[config.mk]
export PLATFORM = ihp-sg13g2
export DESIGN_NAME = inst_deco_pipe
export DESIGN_NICKNAME = d
export VERILOG_FILES = /design/src/rtl/deco_pkg.sv /design/src/rtl/inst_field_decode.sv /design/src/rtl/inst_deco_pipe.sv
export SDC_FILE = /design/constraint.sdc
export NUM_CORES = 1
export LEC_CHECK = 0
export BUFFER_PORTS_ARGS = -buffer_cell sg13g2_buf_2
export CAP_MARGIN = 20
export CORE_MARGIN = 25
export CORE_UTILIZATION = 58
export CTS_BUF_LIST = sg13g2_buf_8
export CTS_CLUSTER_DIAMETER = 120
export DETAILED_ROUTE_END_ITERATION = 7
export PLACE_DENSITY = 0.87
export SYNTH_ARGS = -nofsm -noshare
export SYNTH_HDL_FRONTEND = slang
export SYNTH_SLANG_ARGS = --single-unit
[constraint.sdc]
create_clock -name clk -period 1.4 [get_ports clk]
set_clock_uncertainty 0.15 [all_clocks]
set_input_delay 0.28 -clock clk [delete_from_list [all_inputs] [get_ports clk]]
set_output_delay 0.28 -clock clk [all_outputs]
set_load 0.02 [all_outputs]
[src/rtl/deco_pkg.sv]
// Shared types and field-position helpers for the instruction decode stage.
package deco_pkg;

    typedef enum logic [1:0] {
        FMT_R   = 2'd0,
        FMT_I   = 2'd1,
        FMT_ILL = 2'd2
    } fmt_e;

    localparam int DEF_OPW  = 5;
    localparam int DEF_RAW  = 4;
    localparam int DEF_IW   = 19;
    localparam int DEF_XLEN = 16;

    // Register fields are packed directly below the opcode, rs1 first.
    function automatic int rs1_msb(input int iw, input int opw);
        return iw - opw - 1;
    endfunction

    function automatic int rs2_msb(input int iw, input int opw, input int raw);
        return iw - opw - raw - 1;
    endfunction

    function automatic int rd_msb(input int iw, input int opw, input int raw);
        return iw - opw - 2 * raw - 1;
    endfunction

endpackage

[src/rtl/inst_field_decode.sv]
// Combinational decode of one raw instruction word into its register fields,
// extended immediate and register-file enables.
module inst_field_decode
    import deco_pkg::*;
#(
    parameter int OPW       = DEF_OPW,
    parameter int RAW       = DEF_RAW,
    parameter int IW        = DEF_IW,
    parameter int XLEN      = DEF_XLEN,
    parameter int NUM_R_OPS = 16,
    parameter int NUM_I_OPS = 8,
    parameter bit SEXT_IMM  = 1'b1
) (
    input  logic [IW-1:0]   instr,
    output logic [OPW-1:0]  opcode,
    output fmt_e            fmt,
    output logic [RAW-1:0]  rs1,
    output logic [RAW-1:0]  rs2,
    output logic [RAW-1:0]  rd,
    output logic [XLEN-1:0] imm,
    output logic            rs1_en,
    output logic            rs2_en,
    output logic            rd_we,
    output logic            illegal
);

    localparam int IMMW    = IW - OPW - RAW;
    localparam int RS1_MSB = rs1_msb(IW, OPW);
    localparam int RS2_MSB = rs2_msb(IW, OPW, RAW);
    localparam int RD_MSB  = rd_msb(IW, OPW, RAW);

    logic [RAW-1:0]  f_rs1, f_rs2, f_rd;
    logic [IMMW-1:0] raw_imm;
    logic [XLEN-1:0] ext_imm;

    assign opcode  = instr[IW-1 -: OPW];
    assign f_rs1   = instr[RS1_MSB -: RAW];
    assign f_rs2   = instr[RS2_MSB -: RAW];
    assign f_rd    = instr[RD_MSB -: RAW];
    assign raw_imm = instr[IMMW-1:0];
    assign ext_imm = SEXT_IMM ? XLEN'($signed(raw_imm)) : XLEN'(raw_imm);

    always_comb begin
        fmt     = FMT_ILL;
        rs1     = '0;
        rs2     = '0;
        rd      = '0;
        imm     = '0;
        rs1_en  = 1'b0;
        rs2_en  = 1'b0;
        rd_we   = 1'b0;
        illegal = 1'b1;
        if (int'(opcode) < NUM_R_OPS) begin
            fmt     = FMT_R;
            rs1     = f_rs1;
            rs2     = f_rs2;
            rd      = f_rd;
            rs1_en  = 1'b1;
            rs2_en  = 1'b1;
            rd_we   = 1'b1;
            illegal = 1'b0;
        end else if (int'(opcode) < NUM_R_OPS + NUM_I_OPS) begin
            // I-format reads and writes the same register.
            fmt     = FMT_I;
            rs1     = f_rs1;
            rd      = f_rs1;
            imm     = ext_imm;
            rs1_en  = 1'b1;
            rd_we   = 1'b1;
            illegal = 1'b0;
        end
    end

endmodule

[src/rtl/inst_deco_pipe.sv]
// Registered decode stage: decodes on entry, then a main register plus a skid
// register give full throughput behind a registered in_ready.
module inst_deco_pipe
    import deco_pkg::*;
#(
    parameter int OPW       = DEF_OPW,
    parameter int RAW       = DEF_RAW,
    parameter int IW        = DEF_IW,
    parameter int XLEN      = DEF_XLEN,
    parameter int NUM_R_OPS = 16,
    parameter int NUM_I_OPS = 8,
    parameter bit SEXT_IMM  = 1'b1
) (
    input  logic            clk,
    input  logic            rst_n,
    input  logic            flush,
    input  logic            in_valid,
    output logic            in_ready,
    input  logic [IW-1:0]   in_instr,
    output logic            out_valid,
    input  logic            out_ready,
    output logic [OPW-1:0]  out_opcode,
    output logic [1:0]      out_fmt,
    output logic [RAW-1:0]  out_rs1,
    output logic [RAW-1:0]  out_rs2,
    output logic [RAW-1:0]  out_rd,
    output logic [XLEN-1:0] out_imm,
    output logic            out_rs1_en,
    output logic            out_rs2_en,
    output logic            out_rd_we,
    output logic            out_illegal
);

    typedef struct packed {
        logic [OPW-1:0]  opcode;
        fmt_e            fmt;
        logic [RAW-1:0]  rs1;
        logic [RAW-1:0]  rs2;
        logic [RAW-1:0]  rd;
        logic [XLEN-1:0] imm;
        logic            rs1_en;
        logic            rs2_en;
        logic            rd_we;
        logic            illegal;
    } bundle_t;

    typedef enum logic [1:0] {
        ST_EMPTY,
        ST_MAIN,
        ST_FULL
    } state_e;

    bundle_t dec, main_q, skid_q;
    state_e  state;
    logic    accept;

    inst_field_decode #(
        .OPW       (OPW),
        .RAW       (RAW),
        .IW        (IW),
        .XLEN      (XLEN),
        .NUM_R_OPS (NUM_R_OPS),
        .NUM_I_OPS (NUM_I_OPS),
        .SEXT_IMM  (SEXT_IMM)
    ) u_decode (
        .instr   (in_instr),
        .opcode  (dec.opcode),
        .fmt     (dec.fmt),
        .rs1     (dec.rs1),
        .rs2     (dec.rs2),
        .rd      (dec.rd),
        .imm     (dec.imm),
        .rs1_en  (dec.rs1_en),
        .rs2_en  (dec.rs2_en),
        .rd_we   (dec.rd_we),
        .illegal (dec.illegal)
    );

    assign accept = in_valid && in_ready;

    always_ff @(posedge clk) begin
        if (!rst_n) begin
            state     <= ST_EMPTY;
            main_q    <= '0;
            skid_q    <= '0;
            out_valid <= 1'b0;
            in_ready  <= 1'b1;
        end else if (flush) begin
            state     <= ST_EMPTY;
            out_valid <= 1'b0;
            in_ready  <= 1'b1;
        end else begin
            unique case (state)
                ST_EMPTY: begin
                    if (accept) begin
                        main_q    <= dec;
                        out_valid <= 1'b1;
                        state     <= ST_MAIN;
                    end
                end
                ST_MAIN: begin
                    if (accept && out_ready) begin
                        main_q <= dec;
                    end else if (accept) begin
                        skid_q   <= dec;
                        in_ready <= 1'b0;
                        state    <= ST_FULL;
                    end else if (out_ready) begin
                        out_valid <= 1'b0;
                        state     <= ST_EMPTY;
                    end
                end
                ST_FULL: begin
                    if (out_ready) begin
                        main_q   <= skid_q;
                        in_ready <= 1'b1;
                        state    <= ST_MAIN;
                    end
                end
                default: state <= ST_EMPTY;
            endcase
        end
    end

    assign out_opcode  = main_q.opcode;
    assign out_fmt     = main_q.fmt;
    assign out_rs1     = main_q.rs1;
    assign out_rs2     = main_q.rs2;
    assign out_rd      = main_q.rd;
    assign out_imm     = main_q.imm;
    assign out_rs1_en  = main_q.rs1_en;
    assign out_rs2_en  = main_q.rs2_en;
    assign out_rd_we   = main_q.rd_we;
    assign out_illegal = main_q.illegal;

endmodule

==> flow_metrics.env, run 1 <==
export IMPL_outcome="complete, but fails checks"
export IMPL_violations="max-fanout violations"
export IMPL_via_per_inst=5.486
export IMPL_critical_path_max_stage_delay_ns=0.26
export IMPL_ys_seq_area_frac=0.5136
export IMPL_root_buffer="buf_8"
export IMPL_hold_depth=3
export IMPL_clockPowerShare=0.331
export IMPL_cts_tree="built"
export IMPL_antenna_found_initial=0
export IMPL_num_vias=3094
export IMPL_pin_count=65
export IMPL_r2r_start="state[0]$_SDFFE_PP0P_"
export IMPL_nets=576
export IMPL_final_max_slew_viol_count=0
export IMPL_slew_headroom=0.8982
export IMPL_track_usage=0.07637
export IMPL_drv_cap=0
export IMPL_synthCells=388
export IMPL_dp_slack_ns=-0.009721
export IMPL_crit_required_ns=1.35
export IMPL_fmax_mhz=758.4
export IMPL_fillers=455
export IMPL_io_buffers=64
export IMPL_rows=27
export IMPL_internal_power_mw=3.667
export IMPL_grt_ovfl_total=0
export IMPL_power_switching_mw=0.7483
export IMPL_path_clk_slew_ns=0.03
export IMPL_vdd_drop_max_v=0.008388
export IMPL_criticalPathCategory="reg -> reg"
export IMPL_hold_path_startpoint="in_instr[16]"
export IMPL_leakagePower_nw=207.0
export IMPL_r2r_end="out_illegal$_SDFFE_PN0P_"
export IMPL_setup_viol=0
export IMPL_syn_area_per_cell_um2=16.23
export IMPL_dp_cells=531
export IMPL_first_global_vias=3177
export IMPL_yosys_warnings=1
export IMPL_h_tree_depth=4
export IMPL_totalWireLength_mm=13.00
export IMPL_synth_cell_types=22
export IMPL_grt_setup_unrepaired="false"
export IMPL_worst_slack_ns=0.08142
export IMPL_comb_power_share=0.074
export IMPL_power_frac_seq=0.594
export IMPL_ant_nets=0
export IMPL_drtIter0Drc=125
export IMPL_dieWidth_um=154.2
export IMPL_core_area_mm2=0.01058
export IMPL_die_area_mm2=0.02377
export IMPL_tap_cells=0
export IMPL_synth_area_mm2=0.006296
export IMPL_clkSinkCount=66
export IMPL_swShare=0.1695
export IMPL_drc=0
export IMPL_grt_max_degree=17
export IMPL_crit_family="simple AND/OR/NAND/NOR gates"
export IMPL_worst_path_buf_inv=1
export IMPL_syn_to_final_growth_pct=28.76
export IMPL_reg2regPathDepth=5
export IMPL_drive_above_1_share=0.1897
export IMPL_start_kind="flip-flop"
export IMPL_grt_pass1_wl_mm=20.54
export IMPL_clock_latency_ns=0.22
export IMPL_multi_input_area_mm2=0.002742
export IMPL_tns_ns=0
export IMPL_worst_pin_slew_ns=0.2551
export IMPL_cp_slowest_cell="dfrbpq_1"
export IMPL_finalHoldViolCount=0
export IMPL_initial_core_util=0.5950
export IMPL_drv_fanout=1
export IMPL_dp_hpwl_mm=10.28
export IMPL_cts_max_path_buffers=2
export IMPL_fin_crit_ns=1.319
export IMPL_n_antenna_cell=0
export IMPL_final_util=0.7661
export IMPL_hold_class="in -> reg"
export IMPL_cp_end_kind="flip-flop"
export IMPL_fin_crit_sh=0.9418
export IMPL_r2r_setup_slack_ns=0.08
export IMPL_crit_path_max_fanout=8
export IMPL_hold_end="skid_q[36]$_SDFFE_PN0P_"
export IMPL_hold_buffers=0
export IMPL_die_h_um=154.2
export IMPL_cts_buffers=17
export IMPL_firstDrtPassIters=4
export IMPL_crit_top_cell="nand2b_1"
export IMPL_p_per_area_mw_per_mm2=544.6
export IMPL_gp_congestion=0.5283
export IMPL_crit_chain="nand2b_1 > buf_1 > nand2b_1 > a21oi_1 > mux2_1"
export IMPL_synth_seq_cells=66
export IMPL_worstPathArrival_ns=1.27
export IMPL_fin_cells=564
export IMPL_seqCellArea_mm2=0.003235
export IMPL_wl_per_cell_um=23.06
layout by cell type (no fill, tap or decap):
cell type  synthesis  final
buf_2              3     75
tiehi              1     66
dfrbpq_1          66     65
a21oi_1           58     58
nand2_1           50     50
and2_1            35     35
nand2b_1          33     32
mux2_1            32     32
buf_1             35     32
nand3_1           29     29
buf_8              0     24
inv_1              7     21
nor2_1             7      7
o21ai_1            7      7
nor2b_1            6      6
a22oi_1            5      5
nor3_1             5      5
buf_4              0      4
and3_1             3      3
or2_1              2      2
nand3b_1           1      1
nor2b_2            1      1
nand2b_2           0      1
nor4_2             1      1
a221oi_1           1      1
dfrbpq_2           0      1
cells by family (layout without fill, tap and decap cells):
kind of cell | Yosys count | count (layout) | share of synthesized area
simple gates | 173 | 173 | 0.2378
compound gates | 71 | 71 | 0.1046
flops | 66 | 66 | 0.5136
buf+inv | 45 | 156 | 0.05072
mux | 32 | 32 | 0.09222
other cells | 1 | 66 | 0.001153
registers in the layout, summed over array words and instances (netlist names):
signal,count
out_rs2,4
out_valid,1
out_rd,4
out_fmt,1
out_rd_we,1
state,2
out_opcode,5
out_rs1,4
out_imm,10
in_ready,1
out_illegal,1
out_rs2_en,1
skid_q,31
tightest hold or removal path: cells and delay by family:
| kind | cells | cell delay (ns) |
|---|---|---|
| buffers and inverters | 1 | 0.06 |
| AO/OA/AOI/OAI | 1 | 0.05 |
| AND/OR/NAND/NOR | 1 | 0.03 |
per-layer routing:
metal	global-route usage	wire length (µm)	vias up
Metal1	-	-	1619
Metal2	0.2021	7191	1399
Metal3	0.1135	5556	76
Metal4	0	257	0
Metal5	0	0	-
per-stage QoR:
step | instance area, µm² | hold slack, ns | power (mW)
global placement | 7593 | 0.1407 | 2.962
finish | 8107 | 0.08836 | 4.415
floorplan | 6768 | 0.1315 | 2.838
detailed placement | 7593 | 0.1450 | 2.972
global route | 8107 | 0.07231 | 4.557
CTS | 8070 | 0.07480 | 4.429
worst max-delay path by stage:
| stage | slack [ns] | from | endpoint | cells after the start |
|---|---|---|---|---|
| floorplan | 0.13 | in_valid | out_rd[0]$_SDFFE_PN0P_ | 6 |
| finish | 0.08 | state[0]$_SDFFE_PP0P_ | out_illegal$_SDFFE_PN0P_ | 5 |
| CTS | 0.06 | state[1]$_SDFFE_PP0P_ | skid_q[18]$_SDFFE_PN0P_ | 6 |
| global route | 0.02 | state[0]$_SDFFE_PP0P_ | skid_q[12]$_SDFFE_PN0P_ | 6 |
| detailed placement | -0.01 | out_ready | skid_q[18]$_SDFFE_PN0P_ | 7 |
| global placement | 0.05 | out_ready | skid_q[10]$_SDFFE_PN0P_ | 7 |
final cells by class:
class | instances | area share
inverter | 7 | 0.004700
tie | 66 | 0.05909
clock buffer | 17 | 0.04946
sequential | 66 | 0.3991
multi-input combinational | 276 | 0.3382
timing repair buffer | 118 | 0.1401
clock inverter | 14 | 0.009400
repair_timing:
| action | CTS | global route |
|---|---|---|
| setup buffers | 0 | 2 |
| gates resized for setup | 0 | 8 |
| setup endpoints to repair | 0 | 20 |
power groups by stage:
stage / Combinational (mW) / Sequential, mW / Clock, mW
final: 0.329 / 2.62 / 1.46
after global routing: 0.361 / 2.63 / 1.57
after CTS: 0.325 / 2.63 / 1.48
after detailed placement: 0.324 / 2.65 / 0
after global placement: 0.316 / 2.65 / 0
after floorplan: 0.173 / 2.67 / 0
synthesized netlist by cell type:
cell / n / area (µm²)
a221oi_1: 1 / 14.52
a22oi_1: 5 / 54.24
buf_2: 3 / 27.22
mux2_1: 32 / 580.6
o21ai_1: 7 / 63.50
nor4_2: 1 / 21.77
a21oi_1: 58 / 526.2
nor2_1: 7 / 50.80
and3_1: 3 / 38.10
nor3_1: 5 / 45.36
tiehi: 1 / 7.258
nand3_1: 29 / 263.1
nor2b_1: 6 / 54.43
or2_1: 2 / 18.14
buf_1: 35 / 254.0
inv_1: 7 / 38.10
nand2_1: 50 / 362.9
nand2b_1: 33 / 299.4
and2_1: 35 / 317.5
nand3b_1: 1 / 12.70
nor2b_2: 1 / 12.70
dfrbpq_1: 66 / 3233
Note: power is estimated with default switching activity, not from simulation.
==> run 2, diff against run 1 <==
PLACE_DENSITY = unset   (was 0.87)
PLACE_DENSITY_LB_ADDON = 0.2   (was unset)
==> run 2 against run 1 <==
  * The run still ends with max-fanout violations unresolved
  * Register-to-register slack about the same
  * Global-route usage is 0.23 points higher
  * Total power is 0.47% higher
  * Sequential share of layout area up 0.094 points
  * Clock-buffer cell count stayed put
  * Critical endpoint is now skid_q[6]$_SDFFE_PN0P_
  * Largest cell class unchanged
  * Largest power group unchanged
  * Highest routed layer unchanged
==> flow_metrics.env, run 2 (same netlist as run 1, synthesis figures left out) <==
export IMPL_grt_max_degree=17
export IMPL_critical_path_max_stage_delay_ns=0.20
export IMPL_mostFrequentLayoutCells="buf_2 (79), tiehi (66), dfrbpq_1 (64)"
export IMPL_cp_slowest_cell="dfrbpq_2"
export IMPL_hold_ws_ns=0.08557
export IMPL_worst_pin_slew_ns=0.1909
export IMPL_finalHoldViolCount=0
export IMPL_leakagePower_nw=201.1
export IMPL_largest_register_ffs=31
export IMPL_crit_required_ns=1.34
export IMPL_dp_cells=532
export IMPL_first_global_vias=3214
export IMPL_vdd_drop_max_v=0.007323
export IMPL_die_h_um=154.2
export IMPL_path_clk_slew_ns=0.03
export IMPL_fin_cells=567
export IMPL_grt_use_metal2=0.2081
export IMPL_cts_max_path_buffers=2
export IMPL_via_per_inst=5.534
export IMPL_gp_congestion=0.5135
export IMPL_core_area_mm2=0.01058
export IMPL_tap_cells=0
export IMPL_pin_count=65
export IMPL_n_antenna_cell=0
export IMPL_use_metal3=0.1166
export IMPL_grt_busiest_layer="Metal2"
export IMPL_ant_nets=0
export IMPL_tns_ns=0
export IMPL_hold_buffers=0
export IMPL_final_max_slew_viol_count=0
export IMPL_io_buffers=64
export IMPL_violations="max-fanout violations"
export IMPL_cts_tree="built"
export IMPL_dp_hpwl_mm=10.24
export IMPL_grt_pass1_wl_mm=21.24
export IMPL_fin_crit_ns=1.320
export IMPL_use_metal4=0.0007657
export IMPL_criticalPathCategory="reg -> reg"
export IMPL_grt_setup_unrepaired="false"
export IMPL_drc=0
export IMPL_dp_slack_ns=-0.1095
export IMPL_crit_chain="nand2b_2 > nor4_2 > buf_2 > buf_1 > buf_4 > nand3_1 > a21oi_2"
export IMPL_h_tree_depth=4
export IMPL_fin_crit_sh=0.9431
export IMPL_grt_ovfl_total=0
export IMPL_nets=579
export IMPL_slew_headroom=0.9239
export IMPL_crit_path_max_fanout=8
export IMPL_clock_latency_ns=0.23
export IMPL_fmax_mhz=757.4
export IMPL_top_register="skid_q"
export IMPL_clkSinkCount=66
export IMPL_drv_fanout=1
export IMPL_root_buffer="buf_8"
export IMPL_fillers=482
export IMPL_hold_class="in -> reg"
export IMPL_syn_to_final_growth_pct=28.53
export IMPL_outcome="complete, but fails checks"
export IMPL_wl_per_cell_um=23.39
export IMPL_p_per_area_mw_per_mm2=548.2
export IMPL_antenna_found_initial=0
export IMPL_worst_slack_ns=0.07968
export IMPL_firstDrtPassIters=5
export IMPL_setup_viol=0
export IMPL_worst_path_buf_inv=3
export IMPL_drtIter0Drc=293
export IMPL_drv_cap=0
export IMPL_start_kind="flip-flop"
export IMPL_drive_above_1_share=0.1958
export IMPL_final_common_cell="buf_2"
export IMPL_crit_family="simple AND/OR/NAND/NOR gates"
export IMPL_cp_end_kind="flip-flop"
export IMPL_worstPathArrival_ns=1.26
export IMPL_dieWidth_um=154.2
export IMPL_die_area_mm2=0.02377
export IMPL_totalWireLength_mm=13.26
export IMPL_track_usage=0.07871
export IMPL_cts_buffers=17
export IMPL_rows=27
export IMPL_initial_core_util=0.5950
export IMPL_num_vias=3138
run 2: cell count changes in the layout (fill, tap and decap cells not counted), sizes merged:
cell,delta
buf,+3
run 2: metrics by stage:
step | power [mW] | instance area, µm² | utilization
2_1_floorplan | 2.838 | 6768 | -
3_3_place_gp | 2.959 | 7537 | 0.7123
3_5_place_dp | 2.969 | 7544 | 0.7130
4_1_cts | 4.450 | 8038 | 0.7596
5_1_grt | 4.585 | 8092 | 0.7647
6_report | 4.436 | 8092 | 0.7647
run 2: per-layer routing:
metal   share of wire  routed length [µm]
Metal2           0.54                7177
Metal3           0.42                5599
Metal4          0.037                 485
Metal5              0                   0
run 2: final timing paths:
kind | startpoint | endpoint | slack [ns] | cells after the start
max | state[1]$_SDFFE_PP0P_ | skid_q[6]$_SDFFE_PN0P_ | 0.08 | 7
max reg2reg | state[1]$_SDFFE_PP0P_ | skid_q[6]$_SDFFE_PN0P_ | 0.08 | 7
min reg2reg | skid_q[37]$_SDFFE_PN0P_ | skid_q[37]$_SDFFE_PN0P_ | 0.16 | 2
min | out_ready | state[1]$_SDFFE_PP0P_ | 0.09 | 2
run 2: worst register-to-register path, stage by stage, from the launching register on:
cell      delay [ns]
dfrbpq_2        0.20
nand2b_2        0.13
nor4_2          0.17
buf_2           0.14
buf_1           0.09
buf_4           0.11
nand3_1         0.10
a21oi_2         0.09
run 2: report_power, final:
part / total (mW) / internal (mW) / switching [mW]
registers: 2.63 / 2.61 / 0.0168
clock network: 1.48 / 0.912 / 0.570
logic: 0.329 / 0.146 / 0.183
run 2: area by class of cell:
class | count | area (µm²) | share of cell area
Timing Repair Buffer | 121 | 1114 | 0.1377
Inverter | 7 | 38.10 | 0.004709
Clock inverter | 14 | 76.20 | 0.009417
Clock buffer | 17 | 401.0 | 0.04955
Sequential cell | 66 | 3237 | 0.4000
Tie cell | 66 | 479.0 | 0.05919
Multi-Input combinational cell | 276 | 2747 | 0.3395
run 2: repair_timing:
item | CTS | global route
setup endpoints to repair | 2 | 39
pin swaps | 0 | 1
setup buffers | 2 | 2
resized for setup | 0 | 12
